$ cat config.mk
export PLATFORM = asap7
export DESIGN_NAME = rng_word_collector
export DESIGN_NICKNAME = d
export VERILOG_FILES = /design/src/rtl/rng_pkg.sv /design/src/rtl/rng_sync_fifo.sv /design/src/rtl/rng_word_collector.sv
export SDC_FILE = /design/constraint.sdc
export NUM_CORES = 1
export LEC_CHECK = 0
export BUFFER_PORTS_ARGS = -buffer_cell BUFx2_ASAP7_75t_R
export CORE_ASPECT_RATIO = 1.2
export CORE_UTILIZATION = 40
export CORNER = TC
export DETAILED_ROUTE_END_ITERATION = 10
export GPL_ROUTABILITY_DRIVEN = 0
export PLACE_DENSITY = 0.69
export SLEW_MARGIN = 20
export SYNTH_ARGS = -nofsm -noshare
export SYNTH_HDL_FRONTEND = slang
export SYNTH_SLANG_ARGS = --single-unit
export TNS_END_PERCENT = 50
$ cat constraint.sdc
# times in ps, capacitances in fF
create_clock -name clk -period 345 [get_ports clk]
set_clock_uncertainty 10 [all_clocks]
set_input_delay 34.5 -clock clk [delete_from_list [all_inputs] [get_ports clk]]
set_output_delay 34.5 -clock clk [all_outputs]
set_load 5 [all_outputs]
$ cat src/rtl/rng_pkg.sv
// Shared state encodings and helpers for the RNG word collector.
package rng_pkg;

    typedef enum logic [1:0] {
        ST_IDLE = 2'd0,
        ST_RUN  = 2'd1,
        ST_FAIL = 2'd2
    } state_t;

    function automatic int unsigned clog2(input int unsigned value);
        int unsigned r;
        r = 0;
        for (int unsigned i = 0; i < 32; i++) begin
            if ((64'd1 << i) < 64'(value)) r = i + 1;
        end
        return r;
    endfunction

endpackage

$ cat src/rtl/rng_sync_fifo.sv
// Synchronous FIFO with register-array storage, flush, and push/pop while full.
module rng_sync_fifo
    import rng_pkg::*;
#(
    parameter int unsigned WIDTH = 32,
    parameter int unsigned DEPTH = 8
) (
    input  logic                      clk,
    input  logic                      rst,
    input  logic                      push,
    input  logic                      pop,
    input  logic                      flush,
    input  logic [WIDTH-1:0]          din,
    output logic [WIDTH-1:0]          dout,
    output logic                      empty,
    output logic                      full,
    output logic [clog2(DEPTH):0]     level
);

    localparam int unsigned AW = clog2(DEPTH);
    localparam int unsigned LW = AW + 1;

    logic [WIDTH-1:0] mem [DEPTH];
    logic [AW-1:0]    wr_ptr;
    logic [AW-1:0]    rd_ptr;
    logic [LW-1:0]    count;
    logic             do_push;
    logic             do_pop;

    assign empty   = (count == '0);
    assign full    = (count == LW'(DEPTH));
    assign level   = count;
    assign dout    = mem[rd_ptr];
    assign do_pop  = pop && !empty;
    // A full FIFO still accepts a push when the head leaves in the same cycle.
    assign do_push = push && (!full || do_pop);

    always_ff @(posedge clk) begin
        if (!rst) begin
            for (int unsigned i = 0; i < DEPTH; i++) mem[i] <= '0;
            wr_ptr <= '0;
            rd_ptr <= '0;
            count  <= '0;
        end else if (flush) begin
            wr_ptr <= '0;
            rd_ptr <= '0;
            count  <= '0;
        end else begin
            if (do_push) begin
                mem[wr_ptr] <= din;
                wr_ptr      <= wr_ptr + AW'(1);
            end
            if (do_pop) rd_ptr <= rd_ptr + AW'(1);
            count <= count + LW'(do_push) - LW'(do_pop);
        end
    end

endmodule

$ cat src/rtl/rng_word_collector.sv
// Collects RNG bytes into words, buffers them and stops on a stuck source.
module rng_word_collector
    import rng_pkg::*;
#(
    parameter int unsigned BYTES_PER_WORD = 4,
    parameter int unsigned FIFO_DEPTH     = 8,
    parameter int unsigned REP_LIMIT      = 16
) (
    input  logic                          clk,
    input  logic                          rst,
    input  logic                          start_i,
    input  logic                          clear_i,
    output logic                          rng_enable_o,
    input  logic                          rng_valid_i,
    input  logic [7:0]                    rng_data_i,
    output logic [8*BYTES_PER_WORD-1:0]   word_o,
    output logic                          word_valid_o,
    input  logic                          word_ready_i,
    output logic [clog2(FIFO_DEPTH):0]    fifo_level_o,
    output logic                          overflow_o,
    output logic                          health_fail_o
);

    localparam int unsigned WORD_W = 8 * BYTES_PER_WORD;
    localparam int unsigned LW     = clog2(FIFO_DEPTH) + 1;
    localparam int unsigned CW     = clog2(BYTES_PER_WORD + 1);

    state_t            state;
    logic [WORD_W-1:0] pack;
    logic [WORD_W-1:0] word_next;
    logic [WORD_W-1:0] push_word;
    logic [CW-1:0]     byte_cnt;
    logic [7:0]        prev_byte;
    logic [7:0]        rep_cnt;
    logic [7:0]        rep_next;
    logic              push_q;
    logic              overflow;
    logic              health_fail;
    logic              accept;
    logic              trip;
    logic              word_done;
    logic              ovf_set;
    logic              fifo_empty;
    logic              fifo_full;

    assign accept    = (state == ST_RUN) && start_i && rng_valid_i;
    // rep_cnt == 0 marks "no previous byte since IDLE".
    assign rep_next  = (rep_cnt != 8'd0 && rng_data_i == prev_byte)
                     ? ((rep_cnt == 8'hFF) ? rep_cnt : rep_cnt + 8'd1) : 8'd1;
    assign trip      = accept && (rep_next == 8'(REP_LIMIT));
    assign word_done = accept && !trip && (byte_cnt == CW'(BYTES_PER_WORD - 1));
    assign ovf_set   = push_q && fifo_full && !(word_valid_o && word_ready_i) && !trip;

    assign word_valid_o  = !fifo_empty;
    assign rng_enable_o  = (state == ST_RUN) && (fifo_level_o < LW'(FIFO_DEPTH - 1));
    assign overflow_o    = overflow;
    assign health_fail_o = health_fail;

    always_comb begin
        word_next = pack;
        for (int unsigned k = 0; k < BYTES_PER_WORD; k++) begin
            if (byte_cnt == CW'(k)) word_next[8*k +: 8] = rng_data_i;
        end
    end

    always_ff @(posedge clk) begin
        if (!rst) begin
            state       <= ST_IDLE;
            pack        <= '0;
            push_word   <= '0;
            byte_cnt    <= '0;
            prev_byte   <= '0;
            rep_cnt     <= '0;
            push_q      <= 1'b0;
            overflow    <= 1'b0;
            health_fail <= 1'b0;
        end else begin
            push_q <= 1'b0;
            if (clear_i)      overflow <= 1'b0;
            else if (ovf_set) overflow <= 1'b1;

            unique case (state)
                ST_IDLE: begin
                    rep_cnt  <= '0;
                    byte_cnt <= '0;
                    pack     <= '0;
                    if (start_i && !clear_i) state <= ST_RUN;
                end
                ST_RUN: begin
                    if (!start_i) begin
                        state    <= ST_IDLE;
                        byte_cnt <= '0;
                        pack     <= '0;
                    end else if (trip) begin
                        state       <= ST_FAIL;
                        health_fail <= 1'b1;
                        rep_cnt     <= rep_next;
                        byte_cnt    <= '0;
                        pack        <= '0;
                    end else if (accept) begin
                        rep_cnt   <= rep_next;
                        prev_byte <= rng_data_i;
                        if (word_done) begin
                            push_q    <= 1'b1;
                            push_word <= word_next;
                            byte_cnt  <= '0;
                            pack      <= '0;
                        end else begin
                            pack     <= word_next;
                            byte_cnt <= byte_cnt + CW'(1);
                        end
                    end
                end
                ST_FAIL: begin
                    if (clear_i) begin
                        state       <= ST_IDLE;
                        health_fail <= 1'b0;
                        rep_cnt     <= '0;
                    end
                end
                default: state <= ST_IDLE;
            endcase
        end
    end

    rng_sync_fifo #(
        .WIDTH (WORD_W),
        .DEPTH (FIFO_DEPTH)
    ) u_fifo (
        .clk   (clk),
        .rst   (rst),
        .push  (push_q),
        .pop   (word_ready_i),
        .flush (trip),
        .din   (push_word),
        .dout  (word_o),
        .empty (fifo_empty),
        .full  (fifo_full),
        .level (fifo_level_o)
    );

endmodule

After elaboration in Yosys (flattened, before gate mapping) --
Memories as Yosys holds them, arrays and structs flattened. A register that Yosys moved wholly into a read port is not among the register bits. Index checks and enable logic that the tools add are counted.
Storage, ports and cells: register bits after elaboration 98, bits in writable memories 256, logic and storage cells 118, memories 1
Memories:
- u_fifo.mem | words 8, bits a word 32, rd ports 1, clocked after Yosys merged registers in 1, wr ports 8, line rng_sync_fifo.sv:23 | logic [WIDTH-1:0] mem [DEPTH];
Cells by class: $add $sub $neg 6, $lt $le $gt $ge 1, equal/unequal tests 16, muxes and demuxes 41, bitwise operators 5, reductions and logical operators 36
Operator list (count):
- 32-bit 2-to-1 mux | 5
- 8-bit 2-to-1 mux | 10
- 32-bit case mux with 2 select lines | 1
- 32-bit OR reduction | 1
- 8-bit case mux with 3 select lines | 1
- 3-bit 2-to-1 mux | 7
- 1-bit logical AND | 13
- 4-bit AND reduction | 3
- 1-bit 2-to-1 mux | 10
- 3-bit by 1-bit adder with 3-bit output, second input constant | 3
- 8-bit by 1-bit adder with 8-bit output, second input constant | 1
- 8-bit by 5-bit equality test with 1-bit output, second input constant | 1
- 8-bit equality test | 1
- 8-bit equality test, second input constant | 1
- 2-bit 2-to-1 mux | 4
- 2-bit inequality test, second input constant | 4
- 8-bit nonzero test | 1
- 3-bit by 2-bit equality test with 1-bit output, second input constant | 2
- 3-bit inequality test, second input constant | 2
- 2-bit case mux with 3 select lines | 1
- 3-bit case mux with 2 select lines | 1
- 1-bit logical NOT | 5
- 1-bit NOT | 5
- 5-bit AND reduction | 1
- other kinds (19) | 21

Depth between registers and ports, before layout --
Gate-level depths: netlist of run 1.
depth after elaboration 13, mapped depth 10, mapped depth without buffers 9

Cells and area by module --
From an unflattened synthesis of run 1, not the netlist that was laid out.
Second synthesis, totals: cells, all modules 2131, area total of the unflattened synthesis 265.560 µm²
Modules (own cells, without submodules):
- rng_sync_fifo | times used 1, cells an instance 1725, area each 211.352 µm²
- rng_word_collector | times used 1, cells an instance 406, area each 54.208 µm²

Worst setup path after synthesis of run 1 --
OpenSTA, ideal clock, no wires.
kind register -> register, start point reg u_fifo.count[3], in the netlist u_fifo.level[3], end point reg u_fifo.count[2], in the netlist u_fifo.level[2], data arrival time 331.4 ps, setup slack -16.7 ps, cell stages (with the launch flop) 11, buffers on the path 1, clock period less this slack 361.7 ps, path through DFFHQNx1 > BUFx2 > AND4x1 > INVx1 > AND3x1 > AOI21x1 > OR2x2 > FAx1 > XNOR2x2 > XNOR2x2 > AND3x1
On the way: word-level cells in the longest chain between the ends 7
RTL lines:
- start: declaration | line rng_sync_fifo.sv:26 | logic [LW-1:0] count;
- start signal: assignment | line rng_sync_fifo.sv:54 | count <= count + LW'(do_push) - LW'(do_pop);
- 4-bit logical NOT (*) | line rng_sync_fifo.sv:30 | assign empty = (count == '0);
- 1-bit logical NOT (*)
- net word_valid_o | line rng_word_collector.sv:17 | output logic word_valid_o,
- 1-bit logical AND (*) | line rng_sync_fifo.sv:34 | assign do_pop = pop && !empty;
- 1-bit logical OR | line rng_sync_fifo.sv:36 | assign do_push = push && (!full || do_pop);
- 1-bit logical AND | line rng_sync_fifo.sv:36
- 4-bit by 1-bit adder with 4-bit output | line rng_sync_fifo.sv:54
- 4-bit by 1-bit subtractor with 4-bit output (*) | line rng_sync_fifo.sv:54
Mark *: on every way through the listed nets, which the timed path passes. The rest lies on a longest branch. A chain may end at the register's enable or synchronous reset.

==> summary.txt, run 1 <==
Finish
  – Fraction of layout cells with a size suffix above 1: between 20% and 30%
  – N_diodes: 0
  – Post-Route Utilization: between 40% and 50%
  – Filler cells: between 2,000 and 3,000
  – Area grow syn2layout: 13.3%
  – Final nets: 1,955
  – Post-route cell area: ~270 um^2
  – Area of the multi-input gates: 120 um^2
  – Reg area: between 100 and 150 um^2
  – Most common cell after layout, fill and taps aside: DFFHQNx1
  – Most frequent cells in the layout: DFFHQNx1 (347), OR3x1 (305), OAI21x1 (294), INVx1 (157), NAND2x1 (123)

Logic synthesis
  – Cell area after synthesis: 243 um^2
  – Post-Syn Nets: between 1,500 and 2,000
  – Simple-Gate Fraction of Synth Area: between 20% and 30%
  – Xor and xnor area share after synthesis: about 1.6%
  – Syn_area_per_cell: 0.130 um^2
  – Synth Register Bits: approximately 350
  – Post-synthesis adder-cell area fraction: less than 1%
  – Yosys warns: 1
  – Compound-Gate Fraction of Synth Area: between 20% and 30%
  – Sequential fraction of the synthesis area: between 40% and 50%
  – Largest family of logic cells by synthesized area: compound AO/OA/AOI/OAI gates
  – Library cells used by synthesis: 26
  – Cells after Synth: between 1,500 and 2,000

Timing
  – Hold_ws: 5.60 ps
  – Worst slew pin tran: roughly 210 ps
  – # setup viols final: 312
  – Sum Neg Setup Slack: -10,470 ps
  – Worst relative slew slack: 33.8%
  – Hold Fails Final Rpt: 0
  – Final worst slack: -61.0 ps
  – Slew Viols, Final: 0
  – Final period util: 118%
  – Post-route minimum period: slightly above 400 ps
  – Unrepaired setup endpoints after global routing: true
  – Peak Freq: 2460 MHz

Routing
  – Starting DRC count in detailed routing: roughly 460
  – DRT Pass-1 Iters: 4
  – Post-route ant nets: 0
  – Residual DRC count: 0
  – Routed len/inst: ~2.8 um
  – Detail-routed via count per cell: 8.31
  – Via Count: 17,900
  – Routed wire length: about 6000 um

Pwr
  – PD cells: just under 10,000 nW/um^2
  – Peak supply drop: roughly 0.0044 V
  – Internal Power: about 0.0020 W
  – Clk pwr share: between 30% and 40%
  – Comb power frac: approximately a fifth
  – Sw Ratio: a little over a quarter
  – Sequential Power Share: between 40% and 50%
  – Switch Pwr: slightly above 0.0007 W
  – LEAKAGE: approximately 310 nW

Floorplan
  – Core footprint: approximately 600 um^2
  – Row count: 99
  – Die area: 709 um^2
  – Die Height: slightly below 30 um
  – DIE WIDTH: 24.5 um
  – Starting Density: approximately 40%
  – I/O pin total: 54

Global route
  – GR Overflow Total: 0
  – First-pass GRT wire length: ~9000 um
  – M2 Usage GRT: 22.8%
  – M4 usage in global routing: 1.48%
  – GRT Total Usage: around 10%
  – Vias in the first global route: 15,900
  – M3 Use GR: 22.1%
  – Most used routing layer: M2
  – Largest net degree at the start of global routing: 101

CTS
  – CTS max path bufs: 3
  – Clock tree root driver cell: BUFx8
  – Htree depth: 1
  – CTS tree: built
  – Clock-pin slew on the worst setup and hold paths: approximately 19 ps
  – CTS Buf Count: 19
  – Clock sink total: 349
  – Skew-Pair Late Insertion Delay: between 90 and 100 ps

Setup path
  – Crit end category: output pin
  – Req. time, crit path: about 300 ps
  – CP max FO: 6
  – Critical Path AT: roughly 360 ps
  – Critical Path Source Type: flip-flop
  – Kind of critical path: reg2out

Place
  – Hpwl dp: between 3000 and 4000 um
  – Worst slack, placed: -17.6 ps
  – Placed Area: between 200 and 300 um^2
  – Buffers on Ports: 53

Flow run
  – Max-Cap Viols: 0

Status
  – Failing checks: setup timing
  – Status: finished, violations left

Hold path
  – Tightest Hold Check Type: in2reg
cells by family after synthesis:
kind of cell | count (synthesis)
simple gates | 590
compound gates | 563
flops | 349
buf+inv | 345
xor+xnor | 24
fa+ha+maj | 1
layout make-up:
type | instances | area share [%]
clock buffers | 28 | 2.89
clock inverters | 4 | 0.255
inverters | 161 | 2.64
multi-input cells | 1178 | 43.7
flip-flops and latches | 349 | 37.1
well taps | 198 | 2.10
repair buffers | 231 | 11.3
routing by layer:
| layer | routed length, um | vias up |
|---|---|---|
| M2 | 2100 | 9971 |
| M4 | 601 | 100 |
| M3 | 3180 | 1208 |
| M7 | 0 | - |
| M5 | 160 | 2 |
| M6 | 0 | 2 |
| M1 | - | 6568 |
power by group through the flow:
stage | Clock (W) | Combinational (W) | Sequential (W)
floorplan | 0 | 0.000299 | 0.00126
global placement | 0 | 0.000368 | 0.00127
detailed placement | 0 | 0.000369 | 0.00127
CTS | 0.000930 | 0.000523 | 0.00122
global route | 0.000962 | 0.000562 | 0.00122
finish | 0.000930 | 0.000549 | 0.00122
synthesized netlist by cell type, drive strengths merged:
cell      n  area share [%]
OR3     305              11
BUF     184             5.7
XOR2     11            0.73
AND5      7            0.34
FA        1           0.084
AO32     25             1.2
AND3     30             1.1
NOR2     23            0.83
OAI21   294              14
OA21     64             2.7
AO211     1           0.096
AO22      2            0.11
XNOR2    13            0.86
AOI22     2            0.12
DFFHQN  349              42
AOI21     7            0.34
OA211   119             5.7
AND2     35             1.3
INV     161             2.9
OR5       9            0.43
OR4       8            0.34
AND4      9            0.38
OR2      39             1.4
AO21     49             1.8
NAND2   125             4.5
state kept, by name (all words and copies together) (netlist names), named ones only:
signal / count
u_fifo.rd_ptr: 3
overflow_o: 1
u_fifo.level: 4
state: 2
health_fail_o: 1
push_word: 32
u_fifo.mem: 256
pack: 24
prev_byte: 8
u_fifo.wr_ptr: 3
push_q: 1
rep_cnt: 8
byte_cnt: 3
worst max-delay path: stages, from the launching register on:
cell	delay, ps
DFFHQNx3	71
BUFx12f	26
BUFx12f	20
BUFx12f	24
NAND2x1	8
OA211x2	34
AO21x1	23
OA21x2	29
BUFx6f	23
final timing paths:
check                                startpoint                               to  slack [ps]  cells past startpoint
hold reg to reg   u_fifo.rd_ptr[2]$_SDFFE_PP0P_                        flip-flop          53                      2
setup reg to reg        rep_cnt[0]$_SDFFE_PN0P_  u_fifo.mem[7][16]$_SDFFCE_PN0P_         -40                      8
hold / removal                    rng_data_i[1]        prev_byte[1]$_SDFFE_PN0P_           6                      4
setup / recovery                      flip-flop                        word_o[5]         -61                      8
metrics by stage:
stage / instances / total power, W
after floorplan: 1872 / 0.00156
after global placement: 2044 / 0.00163
after detailed placement: 2044 / 0.00164
after CTS: 2141 / 0.00268
after global routing: 2149 / 0.00274
final: 2149 / 0.00270
repair_timing:
action / CTS / global route
pin swaps: 181 / 88
gates resized for setup: 171 / 66
setup endpoints to repair: 323 / 341
cloned: 34 / 6
endpoints found under the hold margin: 32 / 2
hold buffers: 22 / 2
setup buffers: 9 / 1
Note: power is estimated with default switching activity, not from simulation.
==> run 2, diff against run 1 <==
CORE_ASPECT_RATIO = 2   (was 1.2)
==> summary.txt, run 2 (synthesis results as in run 1) <==
Timing
  – # setup viols final: 357 (+14%)
  – Final period util: 117% (-0.52 points)
  – Post-route minimum period: 404 ps (-1.79 ps)
  – Slew Viols, Final: 0 (unchanged)
  – Sum Neg Setup Slack: -8583 ps (+1887 ps)
  – Final worst slack: -59.2 ps (+1.79 ps)
  – Worst relative slew slack: 52.9% (+19 points)
  – Peak Freq: 2470 MHz (+0.44%)
  – Hold Fails Final Rpt: 0 (unchanged)
  – Worst slew pin tran: 151 ps (-60.9 ps)
  – Unrepaired setup endpoints after global routing: true

Setup path
  – Critical Path AT: 360 ps (-2 ps)
  – Kind of critical path: reg2out
  – Crit end category: output pin
  – Critical R2R Launch: rep_cnt[0]$_SDFFE_PN0P_
  – CP max FO: 8 (+2)
  – Critical Path Source Type: flip-flop
  – R2r endpoint: u_fifo.mem[1][26]$_SDFFCE_PN0P_
  – Req. time, crit path: 301 ps (about the same)
  – Reg2reg path depth: 10 (+2)
  – R2R Setup Slk: -40 ps (about the same)

Pwr
  – Peak supply drop: 0.00396 V (-10%)
  – Total Power: 0.00245 W (-9.2%)
  – PD cells: 8910 nW/um^2 (-9.3%)
  – LEAKAGE: 313 nW (about the same)

CTS
  – CTS Buf Count: 17 (-2)
  – CTS max path bufs: 3 (unchanged)
  – Skew-Pair Late Insertion Delay: 91 ps (about the same)
  – Clock tree root driver cell: BUFx8
  – Htree depth: 1 (unchanged)
  – Clock-pin slew on the worst setup and hold paths: 20 ps (about the same)
  – CTS tree: built
  – Clock sink total: 349 (unchanged)

Routing
  – Routed wire length: 5960 um (-1.3%)
  – Via Count: 17,400 (-2.3%)
  – Top sig layer: M5
  – Starting DRC count in detailed routing: 469 (+1.3%)
  – Wl on M2: 1920 um (-8.5%)
  – Detail-routed via count per cell: 7.87 (-5.2%)
  – Residual DRC count: 0 (unchanged)
  – Post-route ant nets: 0 (unchanged)
  – Routed len/inst: 2.69 um (-4.3%)
  – M4 WL: 437 um (-27%)
  – DRT Pass-1 Iters: 4 (unchanged)
  – M3 WL: 3440 um (+8.1%)

Global route
  – GRT Total Usage: 9.51% (-0.52 points)
  – Largest net degree at the start of global routing: 79 (-22%)
  – GR Overflow Total: 0 (unchanged)
  – First-pass GRT wire length: 8690 um (-3.1%)
  – Vias in the first global route: 15,800 (-0.40%)

Finish
  – Largest regs: u_fifo.mem (256), push_word (32), pack (24)
  – Fraction of layout cells with a size suffix above 1: 29.3% (+0.60 points)
  – Most common cell after layout, fill and taps aside: DFFHQNx1
  – Post-Route Utilization: 45.9% (+0.060 points)
  – Final nets: 1,963 (+0.41%)
  – Area grow syn2layout: 13.4%
  – Non-Filler Instances: 2,215 (+3.1%)
  – Max reg flops: 256 (unchanged)
  – N_diodes: 0 (unchanged)
  – Filler cells: 2,794 (+1.7%)
  – Most frequent cells in the layout: DFFHQNx1 (347), OR3x1 (305), OAI21x1 (294), INVx1 (157), OA211x2 (119)
  – Top reg by flops: u_fifo.mem

Floorplan
  – DIE WIDTH: 19.4 um (-21%)
  – I/O pin total: 54 (unchanged)
  – Die Height: 36.8 um (+27%)
  – Die area: 715 um^2 (+0.78%)
  – Core footprint: 599 um^2 (about the same)
  – Starting Density: 40.5% (about the same)
  – Row count: 128 (+29%)

Flow run
  – Max-Cap Viols: 0 (unchanged)

Place
  – Hpwl dp: 3770 um (+7.8%)
  – Post-Place Cells: 2,113 (+3.4%)
  – Buffers on Ports: 53 (unchanged)

Hold path
  – Tightest Hold Check Type: in2reg
  – Hold Crit Depth: 5 (+1)
  – Min-Delay Endpoint: state[0]$_SDFFE_PN0P_
  – Hold Crit Start: start_i

Status
  – Status: finished, violations left
  – Failing checks: setup timing
==> run 2: cell type report <==
type	count	area, um^2	area share, %
tap	256	7.46	2.71
clock inverter	4	0.408	0.148
timing repair buffer	240	30.9	11.2
inverter	161	7.16	2.60
multi-input combinational	1179	121	44.0
sequential	349	102	37.0
clock buffer	26	6.15	2.24
==> run 2: where the power goes <==
group | internal (W) | switching (W)
registers | 0.00121 | 0.0000103
clock network | 0.000375 | 0.000407
logic | 0.000200 | 0.000250
total | 0.00178 | 0.000668
==> run 2: what timing repair did <==
item | 4_1_cts | 5_1_grt
hold buffers | 20 | 0
gates resized for setup | 177 | 59
setup buffers | 12 | 10
pin swaps | 46 | 189
hold endpoints to repair | 44 | 0
endpoints found under the setup margin | 302 | 353
cloned | 17 | 14
==> run 2: how the worst max path moves through the flow <==
| stage | to | slack, ps |
|---|---|---|
| final | word_o[21] | -59 |
| after global routing | word_o[21] | -65 |
| after CTS | word_o[20] | -54 |
| after detailed placement | u_fifo.mem[6][7]$_SDFFCE_PN0P_ | -14 |
| after global placement | u_fifo.mem[6][6]$_SDFFCE_PN0P_ | -6 |
| after floorplan | u_fifo.mem[1][28]$_SDFFCE_PN0P_ | -2 |
==> run 2: worst max-delay path: stages (launching register included) <==
cell      delay, ps
DFFHQNx3         78
BUFx12f          29
BUFx10           30
NAND2x1           8
OA211x2          37
OR3x1            30
OA21x2           22
BUFx6f           22
==> run 2: stage by stage <==
step / hold slack, ps / setup WS [ps] / cell area [um^2]
after detailed placement: 52.2 / -14.2 / 253
final: 2.16 / -59.2 / 275
after global routing: 0.129 / -65.1 / 275
after CTS: 0.0141 / -53.9 / 271
after floorplan: 31.7 / -1.90 / 243
after global placement: 52.1 / -6.21 / 253
==> run 2: layer usage <==
metal | global-route usage [%] | up-vias
M1 | - | 6585
M2 | 19.2 | 9775
M3 | 23.2 | 972
M4 | 1.02 | 105
M5 | 1.87 | 0
M6 | 0 | 0
M7 | 0 | -
==> run 3, diff against run 2 <==
ABC_AREA = 1   (was not set)
==> summary.txt, run 3 <==
Pwr
  – PD cells: 8960 nW/um^2 (+0.59%)
  – Sw Ratio: 29.1% (+1.9 points)
  – Sequential Power Share: 44.8% (-4.9 points)
  – LEAKAGE: 309 nW (-1.4%)
  – Comb power frac: 24.6% (+6.2 points)
  – Clk pwr share: 30.7% (-1.2 points)
  – Internal Power: 0.00194 W (+9.0%)
  – Peak supply drop: 0.00459 V (+16%)
  – Switch Pwr: 0.000799 W (+20%)

Routing
  – Routed wire length: 5950 um (-0.23%)
  – Wl on M2: 1970 um (+2.6%)
  – Via Count: 17,200 (-1.4%)
  – Routed len/inst: 2.59 um (-3.7%)
  – M4 WL: 352 um (-19%)
  – M3 WL: 3500 um (+1.8%)
  – Detail-routed via count per cell: 7.49 (-4.8%)
  – DRT Pass-1 Iters: 4 (unchanged)
  – Residual DRC count: 0 (unchanged)
  – Post-route ant nets: 0 (unchanged)
  – Starting DRC count in detailed routing: 312 (-33%)

Setup path
  – Critical Path AT: 469 ps (+109 ps)
  – Reg2reg path depth: 13 (+3)
  – R2r endpoint: u_fifo.mem[1][11]$_SDFFCE_PN0P_
  – Worst path bufs/invs: 3 (unchanged)
  – Critical Path Source Type: flip-flop
  – Crit end category: flip-flop
  – R2R Setup Slk: -56 ps (-16 ps)
  – CP max FO: 8 (unchanged)
  – CP top delay family: simple AND/OR/NAND/NOR gates
  – Worst path slowest cell: DFFHQNx1
  – Req. time, crit path: 413 ps (+113 ps)
  – Most frequent CP cell: NOR2x2
  – Crit-path cells: NOR2x2 > NAND3x2 > NOR2x2 > NOR2x2 > NOR3x2 > NAND2x1 > NOR2x1 > BUFx3 > NAND2x2 > AO31x2 > BUFx6f > BUFx12f > OAI21x1
  – Critical R2R Launch: rep_cnt[0]$_SDFFE_PN0P_
  – Kind of critical path: reg2reg
  – CP max stage delay: 68 ps (-10 ps)

Timing
  – Final worst slack: -56.1 ps (+3.11 ps)
  – Peak Freq: 2490 MHz (+0.77%)
  – Post-route minimum period: 401 ps (-3.11 ps)
  – Slew Viols, Final: 0 (unchanged)
  – Worst slew pin tran: 171 ps (+20.5 ps)
  – Worst relative slew slack: 46.5% (-6.4 points)
  – Final period util: 116% (-0.90 points)
  – Hold Fails Final Rpt: 0 (unchanged)
  – Unrepaired setup endpoints after global routing: true
  – # setup viols final: 371 (+3.9%)

Place
  – Worst slack, placed: -43.0 ps (-28.8 ps)
  – Hpwl dp: 4030 um (+6.9%)
  – Buffers on Ports: 53 (unchanged)

Logic synthesis
  – Syn_area_per_cell: 0.139 um^2 (+7.3%)
  – Cell area after synthesis: 261 um^2 (+7.6%)
  – Share of the synthesized area in the top cell type: 39.0% (-3.0 points)
  – Synth area leaders: DFFHQNx1 (39%), AO21x1 (12%), NAND3x1 (12%), OAI21x1 (9.8%), NAND2x2 (3.6%)
  – Yosys top cell by area: DFFHQNx1
  – Cells after Synth: 1,878 (+0.32%)
  – Fraction of registers with async set/reset: 0% (unchanged)
  – Yosys warns: 1 (unchanged)
  – Most frequent cell after synthesis: AO21x1
  – Commonest cells post-synth: AO21x1 (368), DFFHQNx1 (349), OAI21x1 (220)
  – Library cells used by synthesis: 37 (+42%)
  – Sequential fraction of the synthesis area: 39.0% (-3.0 points)
  – Synth Register Bits: 349 (unchanged)
  – Post-Syn Nets: 1,893 (+0.32%)
  – Top FF cell, synth: DFFHQNx1

CTS
  – Clock sink total: 349 (unchanged)
  – CTS Buf Count: 18 (+1)
  – CTS max path bufs: 3 (unchanged)
  – Clock tree root driver cell: BUFx8
  – Htree depth: 1 (unchanged)
  – Skew-Pair Late Insertion Delay: 91 ps (about the same)
  – CTS tree: built
  – Clock-pin slew on the worst setup and hold paths: 20 ps (about the same)

Finish
  – Fraction of layout cells with a size suffix above 1: 26.7% (-2.6 points)
  – Top reg by flops: u_fifo.mem
  – Area of the multi-input gates: 146 um^2 (+20%)
  – Largest regs: u_fifo.mem (256), push_word (32), pack (24)
  – Area grow syn2layout: 17.2%
  – N_diodes: 0 (unchanged)
  – Post-Route Utilization: 47.2% (+1.3 points)
  – Max reg flops: 256 (unchanged)
  – Reg area: 102 um^2 (about the same)
  – Final nets: 2,033 (+3.6%)
  – Filler cells: 2,956 (+5.8%)
  – Most common cell after layout, fill and taps aside: AO21x1
  – Most frequent cells in the layout: AO21x1 (366), DFFHQNx1 (347), OAI21x1 (220), NAND3x1 (152), INVx1 (129)

Floorplan
  – Die Height: 38.1 um (+3.5%)
  – Die area: 765 um^2 (+7.0%)
  – Core footprint: 648 um^2 (+8.1%)
  – DIE WIDTH: 20.1 um (+3.4%)
  – Starting Density: 40.3% (-0.18 points)
  – Row count: 133 (+3.9%)
  – I/O pin total: 54 (unchanged)

Hold path
  – Hold Crit Start: rng_data_i[2]
  – Tightest Hold Check Type: in2reg
  – Min-Delay Endpoint: push_word[26]$_SDFFE_PN0P_
  – Hold Crit Depth: 4 (-1)

Global route
  – GR Overflow Total: 0 (unchanged)
  – GRT Total Usage: 9.26% (-0.25 points)
  – First-pass GRT wire length: 9020 um (+3.7%)
  – Largest net degree at the start of global routing: 61 (-23%)
  – Vias in the first global route: 16,300 (+2.9%)
  – Most used routing layer: M3
  – M3 Use GR: 23.2% (about the same)
  – M2 Usage GRT: 18.0% (-1.1 points)
  – M4 usage in global routing: 1.07% (+0.058 points)

Status
  – Failing checks: setup timing
  – Status: finished, violations left

Flow run
  – Max-Cap Viols: 0 (unchanged)
==> run 3: cell count changes after synthesis, moves of 27 or more <==
cell,previous run,this run
OA211x2,119,4
NAND2x2,0,65
NAND3x1,0,196
OAI21x1,294,220
OR2x2,39,2
NOR2x1,23,51
BUFx2,157,104
AO21x1,49,368
OA21x2,64,33
INVx1,161,134
OAI22x1,0,32
OR3x1,305,41
NAND2x1,125,56
==> run 3: layout make-up <==
type / instances / share of cell area, %
timing repair inverter: 1 / 0.0381
multi-input combinational: 1230 / 47.7
inverter: 140 / 2.11
sequential: 349 / 33.3
clock buffer: 25 / 2.18
clock inverter: 6 / 0.248
timing repair buffer: 278 / 12.0
tap: 266 / 2.53
==> run 3: repair_timing <==
item	CTS	global route
hold buffers	15	0
pin swaps	105	125
resized for setup	182	67
gates cloned	27	6
setup buffers	23	13
setup endpoints to repair	367	372
endpoints found under the hold margin	16	0
==> run 3: logic make-up (layout without fill, tap and decap cells) <==
| group | after synthesis | count (layout) | share of synthesized area, % |
|---|---|---|---|
| flops | 349 | 349 | 39.0 |
| xor+xnor | 17 | 17 | 1.05 |
| simple gates | 505 | 505 | 24.3 |
| compound gates | 707 | 707 | 28.1 |
| fa+ha+maj | 1 | 1 | 0.0782 |
| buf+inv | 299 | 450 | 7.50 |
==> run 3: routing by layer <==
metal | vias to the layer above | share of wire (%)
M7 | - | 0
M4 | 89 | 5.9
M2 | 9735 | 33
M6 | 0 | 0
M3 | 735 | 59
M5 | 0 | 2.1
M1 | 6640 | -
==> run 3: how the worst max path moves through the flow <==
stage	depth (start not counted)	slack, ps	start	end
2_1_floorplan	12	-32	u_fifo.level[1]$_SDFF_PP0_	u_fifo.mem[7][1]$_SDFFCE_PN0P_
3_3_place_gp	13	-41	rep_cnt[0]$_SDFFE_PN0P_	prev_byte[6]$_SDFFE_PN0P_
3_5_place_dp	13	-43	rep_cnt[0]$_SDFFE_PN0P_	prev_byte[4]$_SDFFE_PN0P_
4_1_cts	12	-52	rep_cnt[1]$_SDFFE_PN0P_	u_fifo.mem[5][6]$_SDFFCE_PN0P_
5_1_grt	8	-69	flip-flop	word_o[23]
6_report	13	-56	rep_cnt[0]$_SDFFE_PN0P_	u_fifo.mem[1][11]$_SDFFCE_PN0P_
==> run 3: power by group through the flow <==
stage               combinational, W  sequential (W)  clock (W)
floorplan                   0.000471         0.00127          0
global placement            0.000589         0.00127          0
detailed placement          0.000593         0.00127          0
CTS                         0.000656         0.00123   0.000844
global route                0.000698         0.00123   0.000875
finish                      0.000674         0.00123   0.000842
==> run 3: worst reg2reg max path: cells and delay by family, from the launching register on <==
family                 cells  stage delay (ps)
AOI/OAI and AO/OA          2               43
buffers and inverters      3               83
DFF                        1               68
and+or+nand+nor            8              185
==> run 3: per-stage QoR <==
step	instances	instance area (um^2)	power, W	TNS [ps]	hold WS [ps]
3_5_place_dp	2189	281	0.00187	-11048	40.9
4_1_cts	2283	301	0.00273	-14237	2.71
5_1_grt	2295	306	0.00280	-20437	1.88
6_report	2295	306	0.00274	-15722	6.65
3_3_place_gp	2189	281	0.00186	-8775	40.5
2_1_floorplan	1878	266	0.00174	-7704	36.8
